--- config.mk ---
export PLATFORM = asap7
export DESIGN_NAME = char_feed_ctrl
export DESIGN_NICKNAME = d
export VERILOG_FILES = /design/src/rtl/char_feed_pkg.sv /design/src/rtl/sync_fifo.sv /design/src/rtl/char_feed_ctrl.sv
export SDC_FILE = /design/constraint.sdc
export NUM_CORES = 1
export LEC_CHECK = 0
export BUFFER_PORTS_ARGS = -buffer_cell BUFx2_ASAP7_75t_R
export CAP_MARGIN = 20
export CORE_MARGIN = 1.5
export CORE_UTILIZATION = 40
export CORNER = WC
export DETAILED_ROUTE_END_ITERATION = 10
export PLACE_DENSITY = 0.69
export RECOVER_POWER = 100
export SYNTH_ARGS = -nofsm -noshare
export SYNTH_HDL_FRONTEND = slang
export SYNTH_SLANG_ARGS = --single-unit
--- constraint.sdc ---
# times in ps, capacitances in fF
create_clock -name clk -period 510 [get_ports clk]
set_input_delay 76.5 -clock clk [delete_from_list [all_inputs] [get_ports clk]]
set_output_delay 76.5 -clock clk [all_outputs]
set_load 1 [all_outputs]
--- src/rtl/char_feed_pkg.sv ---
// Shared definitions for the character-feed controller.
//   state_e : frame sequencer states
//   FILLER  : zero-symbol idle byte (symbol-count field 6), safe to feed the
//             decoder at any time without producing output symbols
package char_feed_pkg;

  typedef enum logic [1:0] {
    StIdle  = 2'd0,
    StRun   = 2'd1,
    StDrain = 2'd2
  } state_e;

  localparam logic [7:0] FILLER = 8'hC0;

endpackage

--- src/rtl/sync_fifo.sv ---
// Show-ahead synchronous FIFO. The head entry is visible on rd_data
// combinationally; a write into an empty FIFO shows up the following cycle.
// Ports:
//   clk, rst        : clock, synchronous active-high reset
//   wr_en, wr_data  : write strobe and data (dropped when full)
//   rd_en           : pop the head entry (ignored when empty)
//   rd_data         : current head entry
//   full, empty     : status
//   level           : occupancy, 0..Depth
module sync_fifo #(
  parameter int unsigned Width = 8,
  parameter int unsigned Depth = 8,
  localparam int unsigned Aw   = $clog2(Depth)
) (
  input  logic             clk,
  input  logic             rst,
  input  logic             wr_en,
  input  logic [Width-1:0] wr_data,
  input  logic             rd_en,
  output logic [Width-1:0] rd_data,
  output logic             full,
  output logic             empty,
  output logic [Aw:0]      level
);

  logic [Width-1:0] mem_q [Depth];
  logic [Aw-1:0]    wr_ptr_q, rd_ptr_q;
  logic [Aw:0]      count_q;
  logic             do_wr, do_rd;

  assign full    = (count_q == (Aw+1)'(Depth));
  assign empty   = (count_q == '0);
  assign level   = count_q;
  assign rd_data = mem_q[rd_ptr_q];

  // A write to a full FIFO is dropped even when a pop happens in the same cycle.
  assign do_wr = wr_en && !full;
  assign do_rd = rd_en && !empty;

  always_ff @(posedge clk) begin
    if (do_wr) begin
      mem_q[wr_ptr_q] <= wr_data;
    end
  end

  // Pointers wrap naturally because Depth is a power of two.
  always_ff @(posedge clk) begin
    if (rst) begin
      wr_ptr_q <= '0;
      rd_ptr_q <= '0;
      count_q  <= '0;
    end else begin
      if (do_wr) begin
        wr_ptr_q <= wr_ptr_q + 1'b1;
      end
      if (do_rd) begin
        rd_ptr_q <= rd_ptr_q + 1'b1;
      end
      unique case ({do_wr, do_rd})
        2'b10:   count_q <= count_q + 1'b1;
        2'b01:   count_q <= count_q - 1'b1;
        default: count_q <= count_q;
      endcase
    end
  end

endmodule

--- src/rtl/char_feed_ctrl.sv ---
// Sequencing controller for the character decoder. Buffers host bytes in a
// show-ahead FIFO and feeds one frame of `len` bytes to the decoder over a
// req/next handshake, substituting FILLER on underrun and while draining.
// Ports:
//   clk, rst                 : clock, synchronous active-high reset
//   wr_en, wr_data           : host byte write
//   start, len, abort        : frame control (start ignored while busy)
//   dec_req, dec_pdata       : request and byte presented to the decoder
//   dec_next                 : decoder consumes dec_pdata this cycle
//   busy, done               : frame in progress / one-cycle end pulse
//   fifo_full/empty/level    : FIFO status
//   overflow                 : sticky, write arrived while full
//   underrun_cnt             : saturating count of mid-frame filler consumes
module char_feed_ctrl
  import char_feed_pkg::*;
#(
  parameter int unsigned DEPTH = 8,
  parameter int unsigned LW    = 8,
  localparam int unsigned LvlW = $clog2(DEPTH) + 1
) (
  input  logic            clk,
  input  logic            rst,
  input  logic            wr_en,
  input  logic [7:0]      wr_data,
  input  logic            start,
  input  logic [LW-1:0]   len,
  input  logic            abort,
  output logic            dec_req,
  output logic [7:0]      dec_pdata,
  input  logic            dec_next,
  output logic            busy,
  output logic            done,
  output logic            fifo_full,
  output logic            fifo_empty,
  output logic [LvlW-1:0] fifo_level,
  output logic            overflow,
  output logic [7:0]      underrun_cnt
);

  state_e        state_q;
  logic [LW-1:0] remaining_q;
  logic          done_q;
  logic          overflow_q;
  logic [7:0]    underrun_q;
  logic [7:0]    head;
  logic          pop;

  sync_fifo #(
    .Width (8),
    .Depth (DEPTH)
  ) u_fifo (
    .clk     (clk),
    .rst     (rst),
    .wr_en   (wr_en),
    .wr_data (wr_data),
    .rd_en   (pop),
    .rd_data (head),
    .full    (fifo_full),
    .empty   (fifo_empty),
    .level   (fifo_level)
  );

  // Only real bytes are popped; filler consumes leave the FIFO untouched.
  assign pop = (state_q == StRun) && !fifo_empty && dec_next;

  assign dec_req      = (state_q != StIdle);
  assign dec_pdata    = (state_q == StRun && !fifo_empty) ? head : FILLER;
  // busy covers the done cycle so a start coinciding with done is ignored.
  assign busy         = (state_q != StIdle) || done_q;
  assign done         = done_q;
  assign overflow     = overflow_q;
  assign underrun_cnt = underrun_q;

  always_ff @(posedge clk) begin
    if (rst) begin
      state_q     <= StIdle;
      remaining_q <= '0;
      done_q      <= 1'b0;
      overflow_q  <= 1'b0;
      underrun_q  <= '0;
    end else begin
      done_q <= 1'b0;
      unique case (state_q)
        StIdle: begin
          if (start && !busy) begin
            remaining_q <= len;
            overflow_q  <= 1'b0;
            underrun_q  <= '0;
            state_q     <= (len != '0) ? StRun : StDrain;
          end
        end
        StRun: begin
          if (dec_next) begin
            if (!fifo_empty) begin
              remaining_q <= remaining_q - 1'b1;
              if (remaining_q == LW'(1)) begin
                state_q <= StDrain;
              end
            end else if (underrun_q != 8'hFF) begin
              underrun_q <= underrun_q + 1'b1;
            end
          end
          // The consume in the abort cycle above is still honoured.
          if (abort) begin
            state_q <= StDrain;
          end
        end
        StDrain: begin
          // One filler consume lets the decoder finish the last real symbol.
          if (dec_next) begin
            state_q <= StIdle;
            done_q  <= 1'b1;
          end
        end
        default: state_q <= StIdle;
      endcase
      // A dropped write in the start cycle still leaves the flag set.
      if (wr_en && fifo_full) begin
        overflow_q <= 1'b1;
      end
    end
  end

endmodule

== Word level (Yosys, flattened, before mapping) ==
Memory sizes are Yosys's and may differ from the RTL's. A register that Yosys moved wholly into a read port is not among the register bits.
Cells that the tools add are included.
Word-level totals
  register bits: 30
  bits in writable memories: 64
  input port bits: 22
  output and inout port bits: 26
  logic and storage cells: 82
  memories: 1
Cells by class
  $add $sub $neg: 6
  equal/unequal tests: 16
  multiplexer cells: 27
  bitwise logic cells: 1
  reductions and logical operators: 23
Memories
  u_fifo.mem_q: words 8, bits a word 8, read ports 1, clocked after Yosys merged registers in 1, wr ports 1, line sync_fifo.sv:26  | logic [Width-1:0] mem_q [Depth];
Operator list (number)
  $mux 8: 8
  $pmux 8 s2: 2
  $mux 2: 7
  $ne 2x2->1 const B: 5
  $reduce_and 5->1: 2
  $reduce_bool 2->1: 5
  $add 8x1->8 const B: 1
  $eq 8x1->1 const B: 1
  $ne 8x8->1 const B: 1
  $pmux 4 s2: 1
  $reduce_bool 8->1: 1
  $sub 8x1->8 const B: 1
  $add 3x1->3 const B: 2
  $logic_and 1x1->1: 6
  $mux 1: 6
  $mux 3: 2
  $ne 3x3->1 const B: 2
  $pmux 2 s3: 1
  $add 4x1->4 const B: 1
  $eq 2x1->1 const B: 2
  $eq 2x2->1 const B: 2
  $eq 4x4->1 const B: 1
  $logic_not 4->1: 1
  $reduce_and 4->1: 1
  other kinds (9): 11

== Longest topological paths before layout ==
Gate-level depths: netlist (run 1).
  depth in word-level cells: 7
  gate-level depth with buffers: 11
  depth with buffers taken out: 10

== Hierarchy ==
Synthesis (run 1) repeated with hierarchy kept, for this count alone.
Unflattened totals
  cell total of the unflattened synthesis: 613
  area total of the unflattened synthesis: 79.286 um^2
Modules (own cells, without submodules)
  sync_fifo: times used 1, cells an instance 428, area each 56.220 um^2, seq. area each 22.453 um^2
  char_feed_ctrl: times used 1, cells an instance 185, area each 23.066 um^2, seq. area each 5.832 um^2

== Least setup slack after synthesis (run 1) ==
Ideal clock, no wire load.
  path type: reg2reg
  start point: reg u_fifo.count_q[2], in the netlist u_fifo.level[2]
  end point: reg u_fifo.count_q[1], in the netlist u_fifo.level[1]
  library setup time: 26.9 ps
  data arrival time: 465.4 ps
  data required time: 483.1 ps
  slack: 17.8 ps
  stages on the path, launching flop included: 11
  buffers on the path: 2
  period minus slack after synthesis: 492.2 ps
  cells stage by stage: DFFHQNx1 -> AND3x2 -> NAND2x2 -> INVx4 -> OR4x1 -> BUFx6f -> NOR2x1 -> FAx1 -> NAND2x1 -> OA211x2 -> BUFx6f
On the way
  cells in the longest elaborated chain, start to end: 7
  elaborated cells on any way between the ends: 12
  classes of those cells: eq/ne (3); mux (1); reduce/logical (8)
Ends and longest elaborated chain
  start, declared: line sync_fifo.sv:28  | logic [Aw:0] count_q;
  start signal, assigned: line sync_fifo.sv:60  | 2'b10: count_q <= count_q + 1'b1;
  start signal, assigned: line sync_fifo.sv:61  | 2'b01: count_q <= count_q - 1'b1;
  start signal, assigned: line sync_fifo.sv:62  | default: count_q <= count_q;
  $logic_not 4->1 *: line sync_fifo.sv:32  | assign empty = (count_q == '0);
  via fifo_empty: line char_feed_ctrl.sv:34  | output logic fifo_empty,
  $logic_not 1->1 *: line sync_fifo.sv:38, char_feed_ctrl.sv:64
  $logic_and 1x1->1 (2 in series): line char_feed_ctrl.sv:64  | assign pop = (state_q == StRun) && !fifo_empty && dec_next;
  $logic_and 1x1->1 *: line sync_fifo.sv:38  | assign do_rd = rd_en && !empty;
  $eq 2x1->1 / $eq 2x2->1 (equally long branches): line sync_fifo.sv:59  | unique case ({do_wr, do_rd})
  $pmux 4 s2 / $reduce_bool 2->1 (equally long branches)
The timed path passes the listed nets; every way through them passes the cells marked *.
A chain may end at the register's enable or synchronous reset.

==> results of run 1 <==
critical path, cell delays in order, from the launching register on:
cell and delay, ps:
DFFHQNx1 109, BUFx6f 45, NAND2x1 14, OA211x2 52
OA21x2 39, OR4x2 71, BUFx3 31
state kept, by name, summed over array words and instances (netlist names), named ones only:
name / flops
state_q: 2
u_fifo.mem_q: 64
u_fifo.rd_ptr_q: 3
remaining_q: 8
underrun_cnt: 8
u_fifo.wr_ptr_q: 3
overflow: 1
u_fifo.level: 4
done: 1
cell usage in the layout (no fill, tap or decap), drive strengths merged:
cell type,count
AND2,20
AND3,27
AND4,7
AND5,4
AO21,54
AO22,1
AO32,3
AO33,1
AOI21,13
AOI22,2
AOI221,1
BUF,97
CKINVDC,4
DFFHQN,97
FA,1
INV,62
NAND2,64
NAND3,1
NOR2,46
OA21,33
OA211,35
OA31,1
OAI21,10
OAI22,1
OR2,5
OR3,25
OR4,10
OR5,2
XNOR2,5
XOR2,1
kinds of logic after synthesis:
kind of cell	count (synthesis)	synth area share, %
flops	97	39.6
compound gates	155	22.9
buf+inv	101	8.66
simple gates	211	27.1
fa+ha+maj	1	0.286
xor+xnor	6	1.41
routing by layer:
| metal | vias to the layer above | GRT usage (%) |
|---|---|---|
| M1 | 2033 | - |
| M2 | 2790 | 14.8 |
| M3 | 238 | 13.3 |
| M4 | 39 | 1.84 |
| M5 | 0 | 1.86 |
| M6 | 0 | 0 |
| M7 | - | 0 |
stage by stage:
step                cells  worst slack [ps]
finish                731             -26.2
global route          731             -48.4
CTS                   731             -31.7
detailed placement    700              26.9
global placement      700              36.0
floorplan             571              17.7
worst max-delay path by stage:
| stage | cells past startpoint | slack [ps] | endpoint | from |
|---|---|---|---|---|
| 2_1_floorplan | 10 | 18 | u_fifo.level[1] | u_fifo.level[2] |
| 3_3_place_gp | 8 | 36 | flip-flop | u_fifo.level[2] |
| 3_5_place_dp | 8 | 27 | u_fifo.rd_ptr_q[2] | u_fifo.level[2] |
| 4_1_cts | 6 | -32 | dec_pdata[7] | flip-flop |
| 5_1_grt | 6 | -48 | dec_pdata[7] | flip-flop |
| 6_report | 6 | -26 | dec_pdata[7] | flip-flop |
power groups by stage:
stage	Combinational (mW)	Sequential, mW	Clock (mW)
2_1_floorplan	0.142	0.274	0
3_3_place_gp	0.155	0.277	0
3_5_place_dp	0.157	0.278	0
4_1_cts	0.165	0.269	0.105
5_1_grt	0.173	0.271	0.111
6_report	0.164	0.269	0.104
what timing repair did:
action | CTS | global route
endpoints found under the hold margin | 0 | 0
resized for setup | 30 | 2
cloned | 1 | 0
endpoints found under the setup margin | 8 | 10
setup buffers | 14 | 0
pin swaps | 12 | 4
layout make-up:
class,count,share of cell area [%]
clock buffers,10,1.28
clock inverters,6,1.92
inverters,60,3.36
multi-input cells,373,45.7
flip-flops and latches,97,35.1
well taps,98,3.55
repair buffers,87,9.10
==> run summary, run 1 <==
M3 Routed Length - 696 um
Number of synthesis warnings - 1
Final hold vios - 0
Largest cells by area after synthesis - DFFHQNx1 (40%), NAND2x1 (7.7%), AO21x1 (6.6%), OA211x2 (5.7%), NOR2x1 (5.6%)
Setup TNS - -133 ps
Post-DP HPWL - 981 um
RSZ-0062 raised after global routing - true
Fill cell count - 857
Worst Tran Pin Value - 215 ps
Final Worst Setup Slack - -26.2 ps
Area grow syn2layout - 12.9%
Max clock buf depth - 2
Hold path startpoint - rst
Final worst-path cycle share - 105%
Total Wirelength - 1410 um
# diodes - 0
Die H - 16.4 um
Mapped Cells - 571
Critical Path Sink Type - output pin
Async S/R FF share, synth - 0%
First-pass GRT wire length - 2280 um
P_int - 0.369 mW
Area share of the largest cell type after synthesis - 39.6%
Most used DFF post-synth - DFFHQNx1
Max Cap Viol - 0
Top sig layer - M5
Combinational group share of total power - 30.6%
PD cells - 6660 nW/um^2
First DRT Iteration DRCs - 143
Placed cell area - 76.0 um^2
Net Sw Power - 0.167 mW
Fmax - 1860 MHz
DR vias/cell - 6.98
Failing checks - negative setup slack
Register area - 28.3 um^2
First-pass DRT Iterations - 4
Grt total ovfl - 0
H-tree depth - 3
CP max FO - 9
Reg clk slew, reported paths - 48 ps
PortBufs - 47
Reg2Reg Depth - 9
IO Pins - 48
Hold Crit Class - in -> reg
Total power - 0.537 mW
Routed wire per std cell - 1.93 um
Top post-synthesis cells by count - DFFHQNx1 (97), NAND2x1 (63), INVx1 (58)
Sequential Power Share - 50.1%
Synthesized area - 71.4 um^2
R2r startpoint - u_fifo.level[2]
# clock sinks - 97
Pin count of the biggest net entering global routing - 25
Number of synthesized register bits - 97
Core Util, Final - 45.7%
Most frequent cell after synthesis - DFFHQNx1
Unique masters post-synth - 41
Syn Nets - 594
Final nets - 651
Root buf cell - BUFx4
Post-DRT Antenna Nets - 0
Number of vias in the routed layout - 5,100
M4 WL - 112 um
Hold path cells - 2
Max-slew headroom - 32.7%
Hold buffers post-CTS - 0
Die width - 16.4 um
Fraction of layout cells with a size suffix above 1 - 33.2%
Arr. time, crit path - 460 ps
VDD IR max - 1.78 mV
R2R Setup Slk - 3 ps
Total GRT Usage - 6.55%
Slew Viols, Final - 0
Status - finished with violations
Finish-stage setup viols - 8
Avg Inst Size Synth - 0.125 um^2
Final min period - 536 ps
TritonCTS Buffers - 9
Critical path data required time - 434 ps
Area leader, netlist - DFFHQNx1
FP Rows - 49
GP Congestion - 0.568
Final hold slack - 11.6 ps
Initial Util - 40.4%
Clock Skew - 9.01 ps
Area occupied by multi-input gates - 36.8 um^2
Die area - 268 um^2
M2 wire length - 565 um
Vias in the first global route - 4,712
CTS tree - built
Hold worst-path end - remaining_q[5]
DR DRC count - 0
Startpoint types - flip-flop
Final instance area - 80.6 um^2
Critical path class - reg -> out
Clock group share of total power - 19.3%
Post-synthesis sequential area ratio - 39.6%
Area of the core - 176 um^2
Leak Pwr - 998 nW
Clk Latency, worst-skew pair - 100 ps
Sw frac - 31.1%
(Power assumes the default switching activity.)
==> run 2, diff against run 1 <==
==> constraint.sdc (replaced) <==
# times in ps, capacitances in fF
create_clock -name clk -period 640 [get_ports clk]
set_input_delay 96 -clock clk [delete_from_list [all_inputs] [get_ports clk]]
set_output_delay 96 -clock clk [all_outputs]
set_load 1 [all_outputs]
==> run 2 against run 1 <==
Compared with the run above:
- worst setup slack gained 52 ps
- register-to-register slack gained 80 ps
- cell area shrank 4.3%
- via count shrank 4.6%
- the run now ends clean
- worst hold slack gained 18 ps
- clock power shrank 22%
- combinational power shrank 24%
- global-route usage shrank 0.38 points
- clock-buffer cell count is the same
- critical path depth shrank 1
- power shrank 22%
- core utilization shrank 2.0 points
==> run summary, run 2 (synthesis results as in run 1) <==
PD cells - 5460 nW/um^2 (-18%)
Final hold vios - 0 (unchanged)
Area grow syn2layout - 8.03%
M2 wire length - 560 um (-0.88%)
Final worst-path cycle share - 96.0%
GP Congestion - 0.558 (-1.8%)
Total Wirelength - 1350 um (-4.8%)
Max reg flops - 64 (unchanged)
Post-DP HPWL - 957 um (-2.4%)
Root buf cell - BUFx4
Critical Path Sink Type - output pin
Slew Viols, Final - 0 (unchanged)
Max-slew headroom - 22.0% (-11 points)
IO Pins - 48 (unchanged)
VDD IR max - 1.71 mV (-3.7%)
Biggest register - u_fifo.mem_q
Total GRT Usage - 6.17% (-0.38 points)
Startpoint types - flip-flop
Placed cell area - 74.7 um^2 (-1.8%)
# diodes - 0 (unchanged)
M4 WL - 93 um (-17%)
Clock Skew - 7.62 ps (-1.38 ps)
Most common library cell in the layout ignoring fill and taps - DFFHQNx1
Max clock buf depth - 2 (unchanged)
Grt total ovfl - 0 (unchanged)
First DRT Iteration DRCs - 103 (-28%)
Post-DRT Antenna Nets - 0 (unchanged)
Final hold slack - 29.7 ps (+18.2 ps)
First-pass DRT Iterations - 2 (-2)
Vias in the first global route - 4,465 (-5.2%)
Setup Buffers After CTS - 0 (-14)
Fraction of layout cells with a size suffix above 1 - 29.3% (-3.8 points)
Clk Latency, worst-skew pair - 99 ps (about the same)
Status - finished, final reports clean
# clock sinks - 97 (unchanged)
Routed wire per std cell - 1.93 um (-0.31%)
Arr. time, crit path - 518 ps (+58 ps)
Setup TNS - 0 ps (+133 ps)
Die area - 268 um^2 (unchanged)
Die H - 16.4 um (unchanged)
PortBufs - 47 (unchanged)
Hold Crit Class - in -> reg
Number of vias in the routed layout - 4,866 (-4.6%)
Commonest non-fill, non-tap cells in the layout - DFFHQNx1 (95), NAND2x1 (63), INVx1 (59)
Initial Util - 40.4% (unchanged)
H-tree depth - 3 (unchanged)
Fmax - 1630 MHz
Critical path data required time - 544 ps (+111 ps)
Final min period - 614 ps
M3 Routed Length - 649 um (-6.8%)
RSZ-0062 raised after global routing - false
CP max FO - 34 (+25)
TritonCTS Buffers - 9 (unchanged)
FP Rows - 49 (unchanged)
CTS tree - built
Max Cap Viol - 0 (unchanged)
Pin count of the biggest net entering global routing - 35 (+40%)
DR DRC count - 0 (unchanged)
Critical path class - reg -> out
DR vias/cell - 6.97 (about the same)
Finish-stage setup viols - 0 (-8)
Area of the core - 176 um^2 (unchanged)
First-pass GRT wire length - 2160 um (-5.4%)
Worst Tran Pin Value - 250 ps (+34.4 ps)
Leak Pwr - 901 nW (-9.7%)
Die width - 16.4 um (unchanged)
Top sig layer - M5
Final nets - 618 (-5.1%)
Final instance area - 77.1 um^2 (-4.3%)
Reg clk slew, reported paths - 48 ps (about the same)
run 2: cell count changes in the layout (fill, tap and decap cells not counted), sizes merged:
cell and delta:
BUF -33
run 2: report_power, final:
part | total, mW | switching (mW) | internal, mW | leakage [nW]
Sequential | 0.216 | 0.0250 | 0.191 | 294
Clock | 0.0811 | 0.0532 | 0.0280 | 28.4
Combinational | 0.124 | 0.0531 | 0.0701 | 579
Total | 0.421 | 0.131 | 0.289 | 901
run 2: layout make-up:
type,count,area [um^2]
Multi-Input combinational cell,373,36.8
Clock buffer,10,1.04
Timing Repair Buffer,54,3.97
Inverter,60,2.64
Sequential cell,97,28.3
Clock inverter,6,1.47
Tap cell,98,2.86
Fill cell,856,99.4
run 2: routing by layer:
layer | vias up | GRT usage (%)
M6 | 0 | 0
M5 | 0 | 1.81
M1 | 1966 | -
M4 | 36 | 1.62
M2 | 2637 | 14.5
M7 | - | 0
M3 | 227 | 12.1
run 2: critical path, cell delays in order (launching register included):
cell and delay (ps):
DFFHQNx2 100, BUFx3 71, OA211x2 90, OA21x2 39, OR4x2 71, BUFx2 34
run 2: worst paths after layout:
| check | startpoint | slack, ps | cells past startpoint | to |
|---|---|---|---|---|
| worst min register to register | u_fifo.mem_q[2][6] | 77 | 1 | u_fifo.mem_q[2][6] |
| worst min-delay path | rst | 30 | 2 | remaining_q[2] |
| worst max-delay path | flip-flop | 26 | 5 | dec_pdata[7] |
| worst max register to register | u_fifo.level[0] | 83 | 10 | u_fifo.level[2] |
run 2: timing repair:
action,4_1_cts,5_1_grt
hold endpoints to repair,0,0
setup endpoints to repair,0,5
hold buffers,0,0
resized for setup,0,2
run 2: per-stage QoR:
step	instances	util [%]	total power, mW	setup WS (ps)
finish	698	43.7	0.421	25.9
global route	698	43.7	0.435	7.08
CTS	698	43.8	0.422	1.88
detailed placement	682	42.3	0.346	118
global placement	682	42.3	0.344	123
floorplan	571	-	0.331	148
==> run 3, diff against run 2 <==
--- a/config.mk
+++ b/config.mk
@@ -10,9 +10,12 @@
 export CORE_MARGIN = 1.5
 export CORE_UTILIZATION = 40
 export CORNER = WC
+export CTS_BUF_LIST = BUFx16f_ASAP7_75t_R
 export DETAILED_ROUTE_END_ITERATION = 10
 export PLACE_DENSITY = 0.69
 export RECOVER_POWER = 100
 export SYNTH_ARGS = -nofsm -noshare
 export SYNTH_HDL_FRONTEND = slang
+export SYNTH_HIERARCHICAL = 1
+export SYNTH_MINIMUM_KEEP_SIZE = 0
 export SYNTH_SLANG_ARGS = --single-unit
==> run 3 against run 2 <==
Compared with the run above:
- global-route usage is 0.68 points higher
- non-clock buffer count rose by 5
- clock skew down 2.9 ps
- cell count increased by 6.2%
- cell area up 9.4%
- highest routed layer unchanged
- worst setup slack better by 3.6 ps
==> run summary, run 3 <==
Status - finished, final reports clean
Post-synthesis compound-gate area fraction - 30.1% (+7.2 points)
Net Sw Power - 0.119 mW (-9.3%)
Root buf cell - BUFx16f
Biggest register - u_fifo/mem_q
First-pass GRT wire length - 2580 um (+20%)
IO Pins - 48 (unchanged)
Most frequent cell after synthesis - DFFHQNx1
First DRT Iteration DRCs - 163 (+58%)
Clock group share of total power - 33.7% (+14 points)
PD cells - 5140 nW/um^2 (-5.9%)
Sequential Power Share - 44.6% (-6.7 points)
Setup TNS - 0 ps (unchanged)
Hold path startpoint - len[4]
Area grow syn2layout - 6.42%
Arr. time, crit path - 515 ps (-4 ps)
M2 wire length - 666 um (+19%)
Critical Path Sink Type - output pin
Fraction of layout cells with a size suffix above 1 - 29.6% (+0.24 points)
Max Cap Viol - 0 (unchanged)
Worst Tran Pin Value - 246 ps (-3.75 ps)
Final min period - 611 ps (-3.56 ps)
Setup Buffers After CTS - 0 (unchanged)
Simple-Gate Fraction of Synth Area - 22.6% (-4.5 points)
Critical path data required time - 544 ps (about the same)
Synthesized area - 79.3 um^2 (+11%)
PortBufs - 47 (unchanged)
Fmax - 1640 MHz (+0.58%)
Die H - 17.1 um (+4.4%)
Finish-stage setup viols - 0 (unchanged)
M3 Routed Length - 805 um (+24%)
Syn Nets - 636 (+7.1%)
Most used DFF post-synth - DFFHQNx1
Reg2Reg Depth - 9 (-1)
CP max FO - 38 (+12%)
Commonest non-fill, non-tap cells in the layout - DFFHQNx1 (96), INVx1 (69), AO21x1 (58), BUFx2 (58), OA211x2 (47)
H-tree depth - 3 (unchanged)
Number of synthesized register bits - 97 (unchanged)
Combinational group share of total power - 21.7% (-7.7 points)
Hold path cells - 3 (+1)
Die width - 17.1 um (+4.4%)
Async S/R FF share, synth - 0% (unchanged)
Max reg flops - 64 (unchanged)
Top post-synthesis cells by count - DFFHQNx1 (97), INVx1 (65), AO21x1 (58)
Pin count of the biggest net entering global routing - 39 (+11%)
GP Congestion - 0.570 (+2.2%)
First-pass DRT Iterations - 3 (+1)
P_int - 0.314 mW (+8.6%)
Avg Inst Size Synth - 0.129 um^2 (+3.5%)
Sw frac - 27.5% (-3.7 points)
Number of synthesis warnings - 33 (+32)
Number of vias in the routed layout - 5,649 (+16%)
Largest cells by area after synthesis - DFFHQNx1 (36%), OA211x2 (6.9%), AO21x1 (6.4%), AOI21x1 (6.3%), NAND2x1 (4.7%)
Startpoint types - flip-flop
Grt total ovfl - 0 (unchanged)
TritonCTS Buffers - 9 (unchanged)
# diodes - 0 (unchanged)
DR DRC count - 0 (unchanged)
CTS tree - built
Final worst-path cycle share - 95.4% (-0.56 points)
Post-synthesis sequential area ratio - 35.7% (-4.0 points)
GRT busiest layer - M2
Slew Viols, Final - 0 (unchanged)
Die area - 292 um^2 (+9.0%)
Final nets - 658 (+6.5%)
Area of the core - 193 um^2 (+9.6%)
Initial Util - 41.0% (+0.57 points)
Post-synthesis xor/xnor area fraction - 0.607% (-0.80 points)
Hold worst-path end - remaining_q[4]
Final hold vios - 0 (unchanged)
Total Wirelength - 1630 um (+21%)
Routed wire per std cell - 2.20 um (+14%)
Hold buffers post-CTS - 0 (unchanged)
VDD IR max - 1.66 mV (-3.2%)
DR vias/cell - 7.62 (+9.4%)
Mapped Cells - 613 (+7.4%)
GR Util M2 - 15.9% (+1.4 points)
Area share of the largest cell type after synthesis - 35.7% (-4.0 points)
R2r startpoint - u_fifo/level[0]
Area leader, netlist - DFFHQNx1
Placed cell area - 81.2 um^2 (+8.7%)
Hold Crit Class - in -> reg
Grt M3 use - 13.8% (+1.7 points)
Unique masters post-synth - 46 (+12%)
Post-DRT Antenna Nets - 0 (unchanged)
R2R Setup Slk - 61 ps (-21 ps)
Clk Latency, worst-skew pair - 67 ps (-32 ps)
Most common library cell in the layout ignoring fill and taps - DFFHQNx1
Post_cts resized - 0 (unchanged)
Final instance area - 84.4 um^2 (+9.4%)
Critical path class - reg -> out
Max-slew headroom - 23.1% (+1.2 points)
Total GRT Usage - 6.85% (+0.68 points)
M4 WL - 136 um (+46%)
Clock Skew - 4.73 ps (-2.90 ps)
Post-DP HPWL - 1150 um (+20%)
M4 Usage GRT - 2.07% (+0.45 points)
Crit Reg-Reg Endpoint - u_fifo/level[2]
Adder-cell share of the synthesized area - 0.257% (-0.029 points)
Reg clk slew, reported paths - 17 ps (-30 ps)
Vias in the first global route - 5,238 (+17%)
FP Rows - 51 (+4.1%)
# clock sinks - 97 (unchanged)
RSZ-0062 raised after global routing - false
Leak Pwr - 1020 nW (+13%)
Max clock buf depth - 2 (unchanged)
Main combinational cell family by area after synthesis - compound AO/OA/AOI/OAI gates
## run 3: changes by cell type after synthesis, sizes merged, moves of 5 or more
cell,previous run,this run
NOR2,46,7
AOI21,13,43
OA21,33,5
NAND2,64,46
AO21,54,70
AND3,27,40
OA211,35,47
AND2,20,30
INV,60,69
BUF,41,48
AO22,1,6
AO31,0,5
AOI221,1,6
OR3,25,30
## run 3: routing by layer
layer / vias to the layer above / share of wire [%]
M4: 30 / 8.3
M6: 0 / 0
M5: 0 / 1.5
M7: - / 0
M3: 292 / 49
M2: 3131 / 41
M1: 2196 / -
## run 3: worst max path at each step
stage | start | endpoint | slack (ps) | depth (start not counted)
2_1_floorplan | u_fifo/level[0] | u_fifo/level[2] | 59 | 12
3_3_place_gp | u_fifo/level[2] | u_fifo/level[2] | 96 | 9
3_5_place_dp | u_fifo/level[0] | u_fifo/level[2] | 83 | 9
4_1_cts | flip-flop | dec_pdata[4] | 35 | 7
5_1_grt | flip-flop | dec_pdata[5] | 18 | 7
6_report | flip-flop | dec_pdata[1] | 29 | 7
## run 3: power groups by stage
stage	Combinational (mW)	Sequential (mW)	Clock, mW
floorplan	0.0887	0.195	0
detailed placement	0.0948	0.198	0
CTS	0.0952	0.194	0.147
global placement	0.0938	0.197	0
finish	0.0940	0.194	0.146
global route	0.0989	0.195	0.151
## run 3: worst max-delay path: stages, from the launching register on
cell	delay, ps
DFFHQNx3	137
BUFx6f	70
NAND2x1	23
OA211x2	59
OR3x1	49
AND2x2	32
AND3x1	26
BUFx2	32
## run 3: logic make-up after synthesis
group                      after synthesis
AOI/OAI and AO/OA                      208
xor gates and xnor gates                 3
adders and majority gates                1
buffers and inverters                  117
DFF                                     97
and+or+nand+nor                        187
## run 3: final cells by class
cell class	instances	area, um^2
flip-flops and latches	97	28.3
clock buffers	10	3.21
fillers	953	109
inverters	69	3.03
repair buffers	59	4.37
well taps	102	2.97
multi-input cells	399	41.8
clock inverters	5	0.671
## run 3: per-stage QoR
stage | worst slack (ps) | std cells | power [mW] | utilization (%) | hold WS, ps
final | 29.4 | 741 | 0.434 | 43.6 | 75.8
after global routing | 17.7 | 741 | 0.445 | 43.6 | 73.9
after CTS | 35.3 | 741 | 0.436 | 44.0 | 72.0
after detailed placement | 83.2 | 726 | 0.292 | 42.0 | 96.8
after global placement | 95.8 | 726 | 0.291 | 42.0 | 96.6
after floorplan | 59.1 | 613 | 0.284 | - | 92.0
